**src/rtl/twos_to_signmag.sv**
```systemverilog
`default_nettype none
// ============================================================================
// Module      : twos_to_signmag
// Description : Bit-serial two's-complement to sign/magnitude converter with
//               valid/ready handshakes on both sides; fixed WIDTH-cycle latency.
// Revision    : 1.0 - initial release
// ============================================================================
module twos_to_signmag #(
    parameter int WIDTH = 9
) (
    input  logic             clk,
    input  logic             rst_n,
    input  logic             in_valid,
    output logic             in_ready,
    input  logic [WIDTH-1:0] word,
    output logic             out_valid,
    input  logic             out_ready,
    output logic             sign,
    output logic [WIDTH-1:0] magnitude,
    output logic             min_flag,
    output logic             busy
);

    localparam int               CNT_W    = $clog2(WIDTH + 1);
    localparam logic [CNT_W-1:0] LAST_BIT = CNT_W'(WIDTH - 1);

    typedef enum logic [1:0] {
        IDLE = 2'd0,
        CONV = 2'd1,
        DONE = 2'd2
    } state_t;

    state_t             state_q,     state_d;
    logic [CNT_W-1:0]   cnt_q,       cnt_d;
    logic               carry_q,     carry_d;
    logic [WIDTH-1:0]   shreg_q,     shreg_d;
    logic               sign_q,      sign_d;
    logic [WIDTH-1:0]   mag_q,       mag_d;
    logic               min_q,       min_d;
    logic               in_ready_q,  in_ready_d;
    logic               out_valid_q, out_valid_d;
    logic               busy_q,      busy_d;

    logic               bit_in;
    logic               res_bit;

    // Negative words are inverted and incremented serially; the carry ripples
    // through the trailing zeros, so the most negative value lands on 2^(WIDTH-1).
    always_comb begin
        bit_in  = shreg_q[0];
        res_bit = sign_q ? (~bit_in ^ carry_q) : bit_in;
    end

    always_comb begin
        state_d     = state_q;
        cnt_d       = cnt_q;
        carry_d     = carry_q;
        shreg_d     = shreg_q;
        sign_d      = sign_q;
        mag_d       = mag_q;
        min_d       = min_q;
        in_ready_d  = in_ready_q;
        out_valid_d = out_valid_q;
        busy_d      = busy_q;

        unique case (state_q)
            IDLE: begin
                if (in_valid) begin
                    shreg_d    = word;
                    sign_d     = word[WIDTH-1];
                    min_d      = word[WIDTH-1] & (word[WIDTH-2:0] == '0);
                    mag_d      = '0;
                    cnt_d      = '0;
                    carry_d    = 1'b1;
                    state_d    = CONV;
                    in_ready_d = 1'b0;
                    busy_d     = 1'b1;
                end
            end
            CONV: begin
                mag_d   = {res_bit, mag_q[WIDTH-1:1]};
                shreg_d = shreg_q >> 1;
                if (sign_q) begin
                    carry_d = ~bit_in & carry_q;
                end
                cnt_d = cnt_q + 1'b1;
                if (cnt_q == LAST_BIT) begin
                    state_d     = DONE;
                    busy_d      = 1'b0;
                    out_valid_d = 1'b1;
                end
            end
            DONE: begin
                if (out_ready) begin
                    state_d     = IDLE;
                    out_valid_d = 1'b0;
                    in_ready_d  = 1'b1;
                end
            end
            default: begin
                state_d     = IDLE;
                in_ready_d  = 1'b1;
                out_valid_d = 1'b0;
                busy_d      = 1'b0;
            end
        endcase
    end

    always_ff @(posedge clk or negedge rst_n) begin
        if (!rst_n) begin
            state_q     <= IDLE;
            cnt_q       <= '0;
            carry_q     <= 1'b0;
            shreg_q     <= '0;
            sign_q      <= 1'b0;
            mag_q       <= '0;
            min_q       <= 1'b0;
            in_ready_q  <= 1'b1;
            out_valid_q <= 1'b0;
            busy_q      <= 1'b0;
        end else begin
            state_q     <= state_d;
            cnt_q       <= cnt_d;
            carry_q     <= carry_d;
            shreg_q     <= shreg_d;
            sign_q      <= sign_d;
            mag_q       <= mag_d;
            min_q       <= min_d;
            in_ready_q  <= in_ready_d;
            out_valid_q <= out_valid_d;
            busy_q      <= busy_d;
        end
    end

    assign in_ready  = in_ready_q;
    assign out_valid = out_valid_q;
    assign busy      = busy_q;
    assign sign      = sign_q;
    assign magnitude = mag_q;
    assign min_flag  = min_q;

endmodule
`default_nettype wire

```
**config.mk**
```make
export PLATFORM = ihp-sg13g2
export DESIGN_NAME = twos_to_signmag
export DESIGN_NICKNAME = d
export VERILOG_FILES = /design/src/rtl/twos_to_signmag.sv
export SDC_FILE = /design/constraint.sdc
export NUM_CORES = 1
export LEC_CHECK = 0
export ABC_CLOCK_PERIOD_IN_PS = 1300
export BUFFER_PORTS_ARGS = -buffer_cell sg13g2_buf_2
export CAP_MARGIN = 40
export CORE_UTILIZATION = 25
export DETAILED_ROUTE_END_ITERATION = 16
export GPL_ROUTABILITY_DRIVEN = 0
export PLACE_DENSITY_LB_ADDON = 0.2
export SLEW_MARGIN = 15
export SYNTH_ARGS = -nofsm -noshare
export SYNTH_HDL_FRONTEND = slang
export SYNTH_SLANG_ARGS = --single-unit
```
**constraint.sdc**
```tcl
create_clock -name clk -period 1.3 [get_ports clk]
set_clock_uncertainty 0.1 [all_clocks]
set_input_delay 0.13 -clock clk [delete_from_list [all_inputs] [get_ports clk]]
set_output_delay 0.13 -clock clk [all_outputs]
set_load 0.01 [all_outputs]
```
# Word level (Yosys, flattened, before mapping)
# Index checks and enable logic that the tools add are counted.
dict set report op_classes {
  add_sub_neg 1
  n_eq_ne 7
  muxes 22
  bitwise_logic 7
  reduce_logical 10
}
# op n
set ops {}
lappend ops {{case mux 9 bit (2 select lines)} 2}
lappend ops {{two-way mux 9 bit} 2}
lappend ops {{AND reduction 3 bit} 5}
lappend ops {{case mux 1 bit (3 select lines)} 3}
lappend ops {{zero test 8 bit} 1}
lappend ops {{two-way mux 1 bit} 8}
lappend ops {{!= test 2 bit, second input constant} 4}
lappend ops {{case mux 4 bit (2 select lines)} 1}
lappend ops {{two-way mux 2 bit} 3}
lappend ops {{case mux 2 bit (3 select lines)} 1}
lappend ops {{adder 4 x 1 -> 4 bit, second input constant} 1}
lappend ops {{== test 4 bit, second input constant} 1}
lappend ops {{two-way mux 4 bit} 1}
lappend ops {{NOT 1 bit} 4}
lappend ops {{AND reduction 2 bit} 2}
lappend ops {{AND 1 bit} 2}
lappend ops {{== test 2 x 1 -> 1 bit, second input constant} 1}
lappend ops {{== test 2 bit, second input constant} 1}
lappend ops {{zero test 2 bit} 1}
lappend ops {{case mux 1 bit (2 select lines)} 1}
lappend ops {{nonzero test 2 bit} 1}
lappend ops {{bitwise XOR 1 bit} 1}
dict set report totals {
  register_bits 30
  inputBits 13
  output_inout_bits 14
  word_cells 57
}

# Depth between registers and ports, before layout
# Gate-level depths: netlist of run 1.
dict set report logic_depth {
  word_depth 4
  ltp_mapped 6
  mapped_depth_nobuf 4
}

# Worst setup path after synthesis of run 1
# Ideal clock, no wire load.
dict set report synth_timing {
  kind {flip-flop to flip-flop}
  start {register state_q[0]}
  end {register cnt_q[3]}
  setup_ns 0.122
  arrival_ns 0.694
  required_ns 1.078
  path_slack_ns 0.384
  stages_incl_launch_ff 6
  path_buffers 1
  synth_period_minus_slack_ns 0.916
  cell_sequence {dfrbpq_1 -> nor2b_2 -> buf_8 -> nand4_1 -> nand3_1 -> o21ai_1}
}
dict set report synth_via {
  elab_chain_cells 3
  word_cells_on_any_way 6
  classes_between {eq/ne (2); mux (1); reduce/logical (3)}
}
# item line_no
set synth_rtl {}
lappend synth_rtl {{start: declaration} 33} ;# state_t state_q, state_d;
lappend synth_rtl {{start signal: assignment} 122} ;# state_q <= state_d;
lappend synth_rtl {{== test 2 x 1 -> 1 bit / zero test 2 bit (equally long branches)} 66} ;# unique case (state_q)
lappend synth_rtl {{nonzero test 2 bit (no source line) / != test 2 bit (equally long branches)} -}
lappend synth_rtl {{AND reduction 2 bit (no source line)} -}
lappend synth_rtl {{end signal: assignment} 123} ;# cnt_q <= cnt_d;
lappend synth_rtl {{end: declaration} 34} ;# logic [CNT_W-1:0] cnt_q, cnt_d;
# Parallel ways exist; a longest one is shown, timed or not.
# A chain may end at the register's enable or synchronous reset.

# Worst setup path in the final report of run 1
dict set report layout_timing {
  start {register state_q[0]}
  end {register mag_q[2] (netlist: magnitude[2])}
}
dict set report layout_via {
  elab_chain_cells 3
  word_cells_on_any_way 6
  classes_between {eq/ne (2); mux (1); reduce/logical (3)}
}
# item line_no
set layout_rtl {}
lappend layout_rtl {{== test 2 x 1 -> 1 bit / zero test 2 bit (equally long branches)} 66}
lappend layout_rtl {{nonzero test 2 bit (no source line) / != test 2 bit (equally long branches)} -}
lappend layout_rtl {{AND reduction 2 bit (no source line)} -}
lappend layout_rtl {{end signal: assignment} 127} ;# mag_q <= mag_d;
lappend layout_rtl {{end: declaration} 38} ;# logic [WIDTH-1:0] mag_q, mag_d;
# Parallel ways exist; a longest one is shown, timed or not.

==> results of run 1 <==
## path summary, 6_finish.rpt
kind,startpoint,endpoint
setup / recovery,state_q[0],magnitude[2]
hold / removal,out_ready,state_q[1]
setup reg to reg,state_q[0],magnitude[2]
hold reg to reg,shreg_q[7],shreg_q[7]
max in group asynchronous,rst_n,shreg_q[2]
min in group asynchronous,rst_n,magnitude[0]
## flip-flops by register name, summed over array words and instances, names as in the netlist
register,count
state_q,2
busy,1
sign,1
min_flag,1
in_ready,1
magnitude,9
shreg_q,9
cnt_q,4
out_valid,1
carry_q,1
## cells in the mapped netlist
| cell type | count | area [sq um] |
|---|---|---|
| inv_2 | 1 | 7.258 |
| o21ai_1 | 17 | 154.2 |
| buf_8 | 2 | 47.17 |
| buf_2 | 2 | 18.14 |
| dfrbpq_1 | 30 | 1470 |
| nand2_1 | 14 | 101.6 |
| nor2_1 | 4 | 29.03 |
| and2_1 | 9 | 81.65 |
| nor3_1 | 1 | 9.072 |
| inv_1 | 14 | 76.20 |
| nor2b_2 | 1 | 12.70 |
| buf_1 | 1 | 7.258 |
| mux2_1 | 3 | 54.43 |
| nand3b_1 | 1 | 12.70 |
| nor4_1 | 3 | 32.66 |
| a21oi_1 | 8 | 72.58 |
| nand3_1 | 2 | 18.14 |
| nand4_1 | 1 | 10.89 |
| nand2b_1 | 3 | 27.22 |
| nor2b_1 | 1 | 9.072 |
| a21o_1 | 2 | 25.40 |
| buf_4 | 1 | 14.52 |
| xnor2_1 | 1 | 14.52 |
| a22oi_1 | 11 | 119.3 |
## area by class of cell
| type | count | area, sq um | share of cell area [%] |
|---|---|---|---|
| flip-flops and latches | 30 | 1470 | 51.96 |
| multi-input cells | 82 | 785.6 | 27.77 |
| repair buffers | 40 | 348.4 | 12.32 |
| clock buffers | 9 | 130.6 | 4.618 |
| inverters | 15 | 83.46 | 2.951 |
| clock inverters | 2 | 10.89 | 0.3849 |
## cell usage in the layout, fill, tap and decap left out, types with 2 or more instances in the layout
cell / count
nand3_1: 2
dfrbpq_1: 30
nand2_1: 14
inv_1: 16
buf_1: 12
nor2_1: 4
nand2b_1: 3
buf_2: 27
a21o_1: 2
mux2_1: 3
o21ai_1: 17
a21oi_1: 8
a22oi_1: 11
nor4_1: 3
buf_4: 9
and2_1: 9
## what timing repair did
item	in CTS	in global routing
endpoints found under the setup margin	0	0
endpoints found under the hold margin	0	1
hold buffers	0	1
## power by group
part | internal, uW | switching (uW) | total, uW
Combinational | 369 | 435 | 804
Sequential | 1770 | 167 | 1940
Clock | 257 | 225 | 482
## cells by family after synthesis
family	Yosys count
AO/OA/AOI/OAI	38
XOR/XNOR	1
buffers and inverters	21
flip-flops	30
multiplexers	3
AND/OR/NAND/NOR	40
## metrics by stage
stage | total power (uW) | hold slack (ps)
3_3_place_gp | 2755 | 171.5
3_5_place_dp | 2767 | 175.8
6_report | 3223 | 15.62
2_1_floorplan | 2502 | 127.0
4_1_cts | 3260 | 3.435
5_1_grt | 3446 | 9.119
## tightest hold or removal path: stages
cell and delay (ps):
buf_2 60, nor3_1 30, nand2b_1 80
## metal layers
metal	track usage [%]	share of wire, %	vias up
Metal5	0	0	-
Metal4	0	0.32	0
Metal3	5.573	42	2
Metal2	10.51	57	472
Metal1	-	-	565
==> impl_metrics.env, run 1 <==
export IMPL_worstSetupStartpointType="flop"
export IMPL_place_area_sq_um=2671
export IMPL_slew_headroom_pct=87.49
export IMPL_cp_required_ps=1310
export IMPL_end_kind="flop"
export IMPL_overflow=0
export IMPL_rows=25
export IMPL_drv_fanout=0
export IMPL_hold_violations=0
export IMPL_cts_resized=0
export IMPL_final_layout_size_suffix_gt1_share_pct=21.35
export IMPL_synth_area_sq_um=2426
export IMPL_critPathMaxFanout=8
export IMPL_path_class="reg -> reg"
export IMPL_timing_final_ws_setup_ps=180.3
export IMPL_p_per_area_nw_per_um2=1139
export IMPL_clk_path_buf_depth=2
export IMPL_hold_path_class="in -> reg"
export IMPL_initial_utilization_pct=26.22
export IMPL_routed_via_count=1039
export IMPL_slew_violations=0
export IMPL_critPathSlowestCell="dfrbpq_1"
export IMPL_synth_xor_area_share_pct=0.5985
export IMPL_antenna_found_initial=0
export IMPL_ir_drop_mv=5.392
export IMPL_synth_area_per_cell_sq_um=18.24
export IMPL_muxShareOfSynthArea_pct=2.244
export IMPL_metal4_length_um=14
export IMPL_grt_usage_pct=3.869
export IMPL_design_core_area_sq_um=9253
export IMPL_wl_per_cell_um=24.83
export IMPL_htree_levels=3
export IMPL_cts_root_buf="buf_4"
export IMPL_via_per_inst=5.837
export IMPL_cp_slowest_stage_delay_ps=240
export IMPL_maxCapViolations=0
export IMPL_holdPathStages=3
export IMPL_stdcell_count=178
export IMPL_clkLatencyLatePin_ps=220
export IMPL_min_period_over_period_pct=86.13
export IMPL_tightest_slew_ps=313.8
export IMPL_tns_ps=0
export IMPL_dpl_worst_slack_ps=188.3
export IMPL_dpl_cell_count=166
export IMPL_fin_area_sq_um=2829
export IMPL_n_tap_cell=0
export IMPL_wl_metal2_um=2530
export IMPL_synth_seq_cells=30
export IMPL_arrival_ps=1130
export IMPL_fillers=631
export IMPL_leakage_uw=0.4115
export IMPL_grt_pass1_wl_um=7106
export IMPL_hpwl_um=3342
export IMPL_io_buffers=26
export IMPL_n_antenna_cell=0
export IMPL_synth_comb_area_leader="compound AO/OA/AOI/OAI gates"
export IMPL_io_pins=27
export IMPL_cpLargestDelayFamily="buffers and inverters"
export IMPL_yosys_cell_types_count=24
export IMPL_ys_warn_count=1
export IMPL_clkTransAtPathRegs_ps=40
export IMPL_rr_worst_depth=5
export IMPL_fp_dieW_um=133.5
export IMPL_crit_chain="o21ai_1, buf_1, buf_1, a22oi_1, inv_1"
export IMPL_nNetsFinal=191
export IMPL_tritoncts="done"
export IMPL_layout_min_cycle_time_ps=1120
export IMPL_dieArea_sq_um=17820
export IMPL_drt_pass1_iterations=3
export IMPL_grt_max_degree=9
export IMPL_ant_nets=0
export IMPL_wl_metal3_um=1873
export IMPL_syn_nets=146
export IMPL_first_global_vias=1110
export IMPL_wirelength_um=4419
export IMPL_synth_compound_area_share_pct=15.32
export IMPL_cp_common_cell="buf_1"
export IMPL_crit_buf_inv=3
export IMPL_fp_dieH_um=133.5
export IMPL_final_util_pct=30.57
export IMPL_crit_cells=5
export IMPL_cts_buffers=9
export IMPL_fmax_ghz=0.8931
export IMPL_synthToLayoutAreaGrowth_pct=16.60
export IMPL_syn_inst=133
export IMPL_r2r_setup_slack_ps=180
export IMPL_rsz0062_at_grt="false"
export IMPL_outcome="finished, final reports clean"
export IMPL_setup_viol=0
export IMPL_drc=0
export IMPL_clock_sinks=30
export IMPL_drtIter0Drc=61
export IMPL_yosys_area_share_simple_pct=14.21
export IMPL_seq_area_frac_synth_pct=60.59
export IMPL_cts_setup_buffers=0
Power figures use the tool's default switching activity.
==> inputs of run 2 (changes only) <==
Settings changed: CORE_MARGIN set to 20, RECOVER_POWER set to 50.
==> impl_metrics.env, run 2 (synthesis results as in run 1) <==
export IMPL_outcome="finished, final reports clean"
export IMPL_n_tap_cell=0
export IMPL_arrival_ps=1130
export IMPL_fp_dieW_um=138.5
export IMPL_clock_sinks=30
export IMPL_min_from="word[8]"
export IMPL_io_buffers=26
export IMPL_drtIter0Drc=52
export IMPL_htree_levels=3
export IMPL_routed_via_count=1062
export IMPL_n_antenna_cell=0
export IMPL_nNetsFinal=191
export IMPL_rows=25
export IMPL_combinationalPowerShare_pct=24.7
export IMPL_layout_min_cycle_time_ps=1135
export IMPL_dpl_cell_count=167
export IMPL_cts_root_buf="buf_4"
export IMPL_maxCapViolations=0
export IMPL_grt_pass1_wl_um=6919
export IMPL_leakage_uw=0.4114
export IMPL_cts_resized=0
export IMPL_p_per_area_nw_per_um2=1141
export IMPL_cp_required_ps=1290
export IMPL_clkLatencyLatePin_ps=220
export IMPL_grt_usage_pct=3.448
export IMPL_cts_setup_buffers=0
export IMPL_hold_violations=0
export IMPL_swShare_pct=25.60
export IMPL_wirelength_um=4321
export IMPL_final_cell_mix="30 x dfrbpq_1, 20 x buf_2, 20 x buf_1"
export IMPL_ir_drop_mv=6.978
export IMPL_via_per_inst=5.966
export IMPL_tns_ps=0
export IMPL_slew_headroom_pct=88.86
export IMPL_synthToLayoutAreaGrowth_pct=15.71
export IMPL_reg2reg_from="state_q[0]"
export IMPL_path_class="reg -> reg"
export IMPL_design_core_area_sq_um=9253
export IMPL_min_period_over_period_pct=87.29
export IMPL_regArea_sq_um=1470
export IMPL_grt_max_degree=9
export IMPL_drc=0
export IMPL_hpwl_um=3398
export IMPL_fmax_ghz=0.8813
export IMPL_power_internal_uw=2382
export IMPL_dieArea_sq_um=19180
export IMPL_first_global_vias=1128
export IMPL_r2r_setup_slack_ps=170
export IMPL_p_sw_uw=819.5
export IMPL_power_frac_seq_pct=60.5
export IMPL_io_pins=27
export IMPL_overflow=0
export IMPL_rsz0062_at_grt="false"
export IMPL_fillers=633
export IMPL_cts_hold_fix_buffers=0
export IMPL_holdPathStages=3
export IMPL_clkTransAtPathRegs_ps=40
export IMPL_rr_worst_depth=5
export IMPL_antenna_found_initial=0
export IMPL_hold_path_class="in -> reg"
export IMPL_drv_fanout=0
export IMPL_holdWs_ps=12.80
export IMPL_initial_utilization_pct=26.22
export IMPL_final_util_pct=30.33
export IMPL_final_layout_size_suffix_gt1_share_pct=17.42
export IMPL_critPathMaxFanout=8
export IMPL_final_common_cell="dfrbpq_1"
export IMPL_slew_violations=0
export IMPL_multi_input_area_sq_um=785.6
export IMPL_worstSetupStartpointType="flop"
export IMPL_wl_per_cell_um=24.28
export IMPL_clk_path_buf_depth=2
export IMPL_p_total_uw=3202
export IMPL_r2r_end="shreg_q[3]"
export IMPL_fp_dieH_um=138.5
export IMPL_setup_viol=0
export IMPL_stdcell_count=178
export IMPL_drt_pass1_iterations=4
export IMPL_ant_nets=0
export IMPL_cts_buffers=9
export IMPL_tritoncts="done"
export IMPL_end_kind="flop"
export IMPL_whs_endpoint="shreg_q[8]"
export IMPL_tightest_slew_ps=279.3
export IMPL_p_clk_share_pct=14.9
run 2: power groups by stage:
stage,Clock (uW),Combinational (uW),Sequential [uW]
detailed placement,0,815,1950
finish,476,790,1940
global placement,0,816,1940
global route,525,908,1970
CTS,488,821,1940
floorplan,0,560,1940
run 2: through the flow:
step                instance area, sq um  setup slack (ps)
finish                              2807             165.3
detailed placement                  2678             175.7
CTS                                 2820             171.6
global route                        2807             78.70
floorplan                           2426             383.9
global placement                    2678             225.1
run 2: cell type report:
class                      instances  share of cell area (%)
inverter                          15                   2.973
sequential                        30                   52.36
multi-input combinational         82                   27.99
clock inverter                     2                  0.3878
timing repair buffer              40                   11.64
clock buffer                       9                   4.654
run 2: worst max-delay path: stages, from the launching register on:
cell	delay, ps
dfrbpq_1	220
o21ai_1	210
buf_2	180
buf_1	170
nand2_1	80
o21ai_1	40
run 2: worst max-delay path by stage:
stage | start | slack (ps) | depth (start not counted) | endpoint
final | state_q[0] | 170 | 5 | shreg_q[3]
after global routing | state_q[0] | 80 | 5 | shreg_q[5]
after floorplan | state_q[0] | 380 | 5 | cnt_q[3]
after detailed placement | state_q[0] | 180 | 5 | shreg_q[6]
after global placement | state_q[0] | 230 | 5 | shreg_q[1]
after CTS | state_q[0] | 170 | 5 | shreg_q[6]
run 2: metal layers:
metal	vias up	track usage (%)	part of all wire (%)	wire (um)
Metal5	-	0	0	0
Metal2	492	8.527	54	2338
Metal1	566	-	-	-
Metal3	4	5.616	44	1908
Metal4	0	0	1.7	74
==> inputs of run 3 (changes only) <==
Settings changed: ABC_AREA set to 1.
==> impl_metrics.env, run 3 <==
export IMPL_power_frac_seq_pct=58.1
export IMPL_tightest_slew_ps=248.5
export IMPL_io_pins=27
export IMPL_clkLatencyLatePin_ps=220
export IMPL_cp_common_cell="nand2_1"
export IMPL_dpl_cell_count=190
export IMPL_ant_nets=0
export IMPL_crit_buf_inv=2
export IMPL_antenna_found_initial=0
export IMPL_combinationalPowerShare_pct=27.7
export IMPL_wirelength_um=4680
export IMPL_n_antenna_cell=0
export IMPL_syn_inst=156
export IMPL_hold_violations=0
export IMPL_io_buffers=26
export IMPL_final_cell_mix="33 x nand2_1, 30 x dfrbpq_1, 24 x o21ai_1"
export IMPL_overflow=0
export IMPL_min_period_over_period_pct=81.55
export IMPL_p_clk_share_pct=14.2
export IMPL_synth_seq_cells=30
export IMPL_initial_utilization_pct=25.90
export IMPL_maxCapViolations=0
export IMPL_cpLargestDelayFamily="flip-flops"
export IMPL_power_internal_uw=2424
export IMPL_tns_ps=0
export IMPL_routed_via_count=1099
export IMPL_wl_per_cell_um=23.17
export IMPL_leakage_uw=0.4424
export IMPL_rows=26
export IMPL_synth_most_common_cell="nand2_1"
export IMPL_grt_usage_pct=3.508
export IMPL_cp_slowest_stage_delay_ps=260
export IMPL_yosys_cell_types_count=17
export IMPL_hpwl_um=3614
export IMPL_rsz0062_at_grt="false"
export IMPL_critPathSlowestCell="dfrbpq_1"
export IMPL_slew_violations=0
export IMPL_arrival_ps=1060
export IMPL_first_global_vias=1202
export IMPL_htree_levels=3
export IMPL_final_util_pct=29.69
export IMPL_clock_sinks=30
export IMPL_grt_pass1_wl_um=7336
export IMPL_synthTopCellsByCount="33 x nand2_1, 30 x dfrbpq_1, 24 x o21ai_1, 18 x nor2_1, 15 x inv_1"
export IMPL_tritoncts="done"
export IMPL_drt_pass1_iterations=2
export IMPL_swShare_pct=28.14
export IMPL_critPathMaxFanout=7
export IMPL_slew_headroom_pct=90.09
export IMPL_cts_buffers=9
export IMPL_design_core_area_sq_um=9907
export IMPL_seq_area_frac_synth_pct=57.29
export IMPL_netlist_top_cells_area="dfrbpq_1 57%, nand2_1 9.3%, o21ai_1 8.5%"
export IMPL_syn_nets=169
export IMPL_final_common_cell="nand2_1"
export IMPL_final_layout_size_suffix_gt1_share_pct=20.79
export IMPL_synth_area_per_cell_sq_um=16.45
export IMPL_synthToLayoutAreaGrowth_pct=14.64
export IMPL_place_area_sq_um=2798
export IMPL_hold_path_class="in -> reg"
export IMPL_grt_max_degree=9
export IMPL_via_per_inst=5.441
export IMPL_setup_viol=0
export IMPL_ir_drop_mv=16.76
export IMPL_dieArea_sq_um=19970
export IMPL_drtIter0Drc=52
export IMPL_fmax_ghz=0.9432
export IMPL_p_per_area_nw_per_um2=1147
export IMPL_ys_flop_type="dfrbpq_1"
export IMPL_p_sw_uw=949.4
export IMPL_synth_area_leader_cell="dfrbpq_1"
export IMPL_drv_fanout=0
export IMPL_clk_path_buf_depth=2
export IMPL_stdcell_count=202
export IMPL_path_class="reg -> reg"
export IMPL_worstSetupStartpointType="flop"
export IMPL_ys_warn_count=1
export IMPL_fp_dieH_um=141.3
export IMPL_cts_setup_buffers=0
export IMPL_cts_root_buf="buf_4"
export IMPL_synth_top_cell_area_share_pct=57.29
export IMPL_layout_min_cycle_time_ps=1060
export IMPL_end_kind="flop"
export IMPL_outcome="finished, final reports clean"
export IMPL_synth_area_sq_um=2566
export IMPL_crit_chain="inv_1, nand2_1, buf_1, nand2_1, o21ai_1, a21oi_1"
export IMPL_nNetsFinal=215
export IMPL_drc=0
export IMPL_fp_dieW_um=141.3
export IMPL_cp_required_ps=1300
export IMPL_clkTransAtPathRegs_ps=40
export IMPL_n_tap_cell=0
export IMPL_fin_area_sq_um=2941
==> run 3: cell count changes after synthesis, sizes merged, moves of 2 or more <==
| cell | delta |
|---|---|
| a21o | -2 |
| nor4 | -3 |
| nor2b | -2 |
| a21oi | +5 |
| nor2 | +15 |
| mux2 | -3 |
| and2 | -9 |
| o21ai | +7 |
| inv | +4 |
| nand2 | +21 |
| nand2b | +3 |
| a22oi | -10 |
==> run 3: worst paths after layout <==
kind                       startpoint            to  slack (ps)  depth (start not counted)
max                        state_q[1]    shreg_q[0]         240                          6
min                         out_ready    state_q[1]          40                          3
max reg2reg                state_q[1]    shreg_q[0]         240                          6
min reg2reg                  in_ready      in_ready         190                          2
max in group asynchronous       rst_n  magnitude[4]         640                          2
min in group asynchronous       rst_n      min_flag         150                          1
==> run 3: cell families after synthesis <==
logic type	Yosys count	synth area share, %
AO/OA/AOI/OAI	38	14.99
AND/OR/NAND/NOR	64	19.38
flip-flops	30	57.29
buffers and inverters	24	8.345
==> run 3: area by class of cell <==
type | instances | area, sq um
clock buffers | 9 | 130.6
clock inverters | 2 | 10.89
flip-flops and latches | 30 | 1470
inverters | 19 | 114.3
multi-input cells | 102 | 881.8
fillers | 694 | 6965
repair buffers | 40 | 333.9
==> run 3: worst min-delay path: stages <==
cell and delay (ps):
buf_2 50, nand3b_1 90, nand2_1 60
==> run 3: metrics by stage <==
stage	power [uW]	setup slack (ps)	hold slack [ps]
after detailed placement	2956	237.0	181.9
after global placement	2955	250.6	180.7
after CTS	3444	231.8	40.79
final	3374	239.8	44.04
after floorplan	2689	456.2	127.0
after global routing	3603	141.2	53.87
==> run 3: what timing repair did <==
item                                   CTS  global route
gates resized for setup                  0             0
setup endpoints to repair                0             0
endpoints found under the hold margin    2             0
hold buffers                             1             0
==> run 3: routing by layer <==
layer   GRT usage (%)  routed length [um]
Metal2          8.640                2465
Metal3          5.744                2215
Metal4              0                   0
Metal5              0                   0
==> run 3: power by group through the flow <==
stage	Combinational [uW]	Clock, uW	Sequential (uW)
finish	935	478	1960
global placement	969	0	1990
CTS	981	493	1970
floorplan	715	0	1970
detailed placement	977	0	1980
global route	1070	534	1990
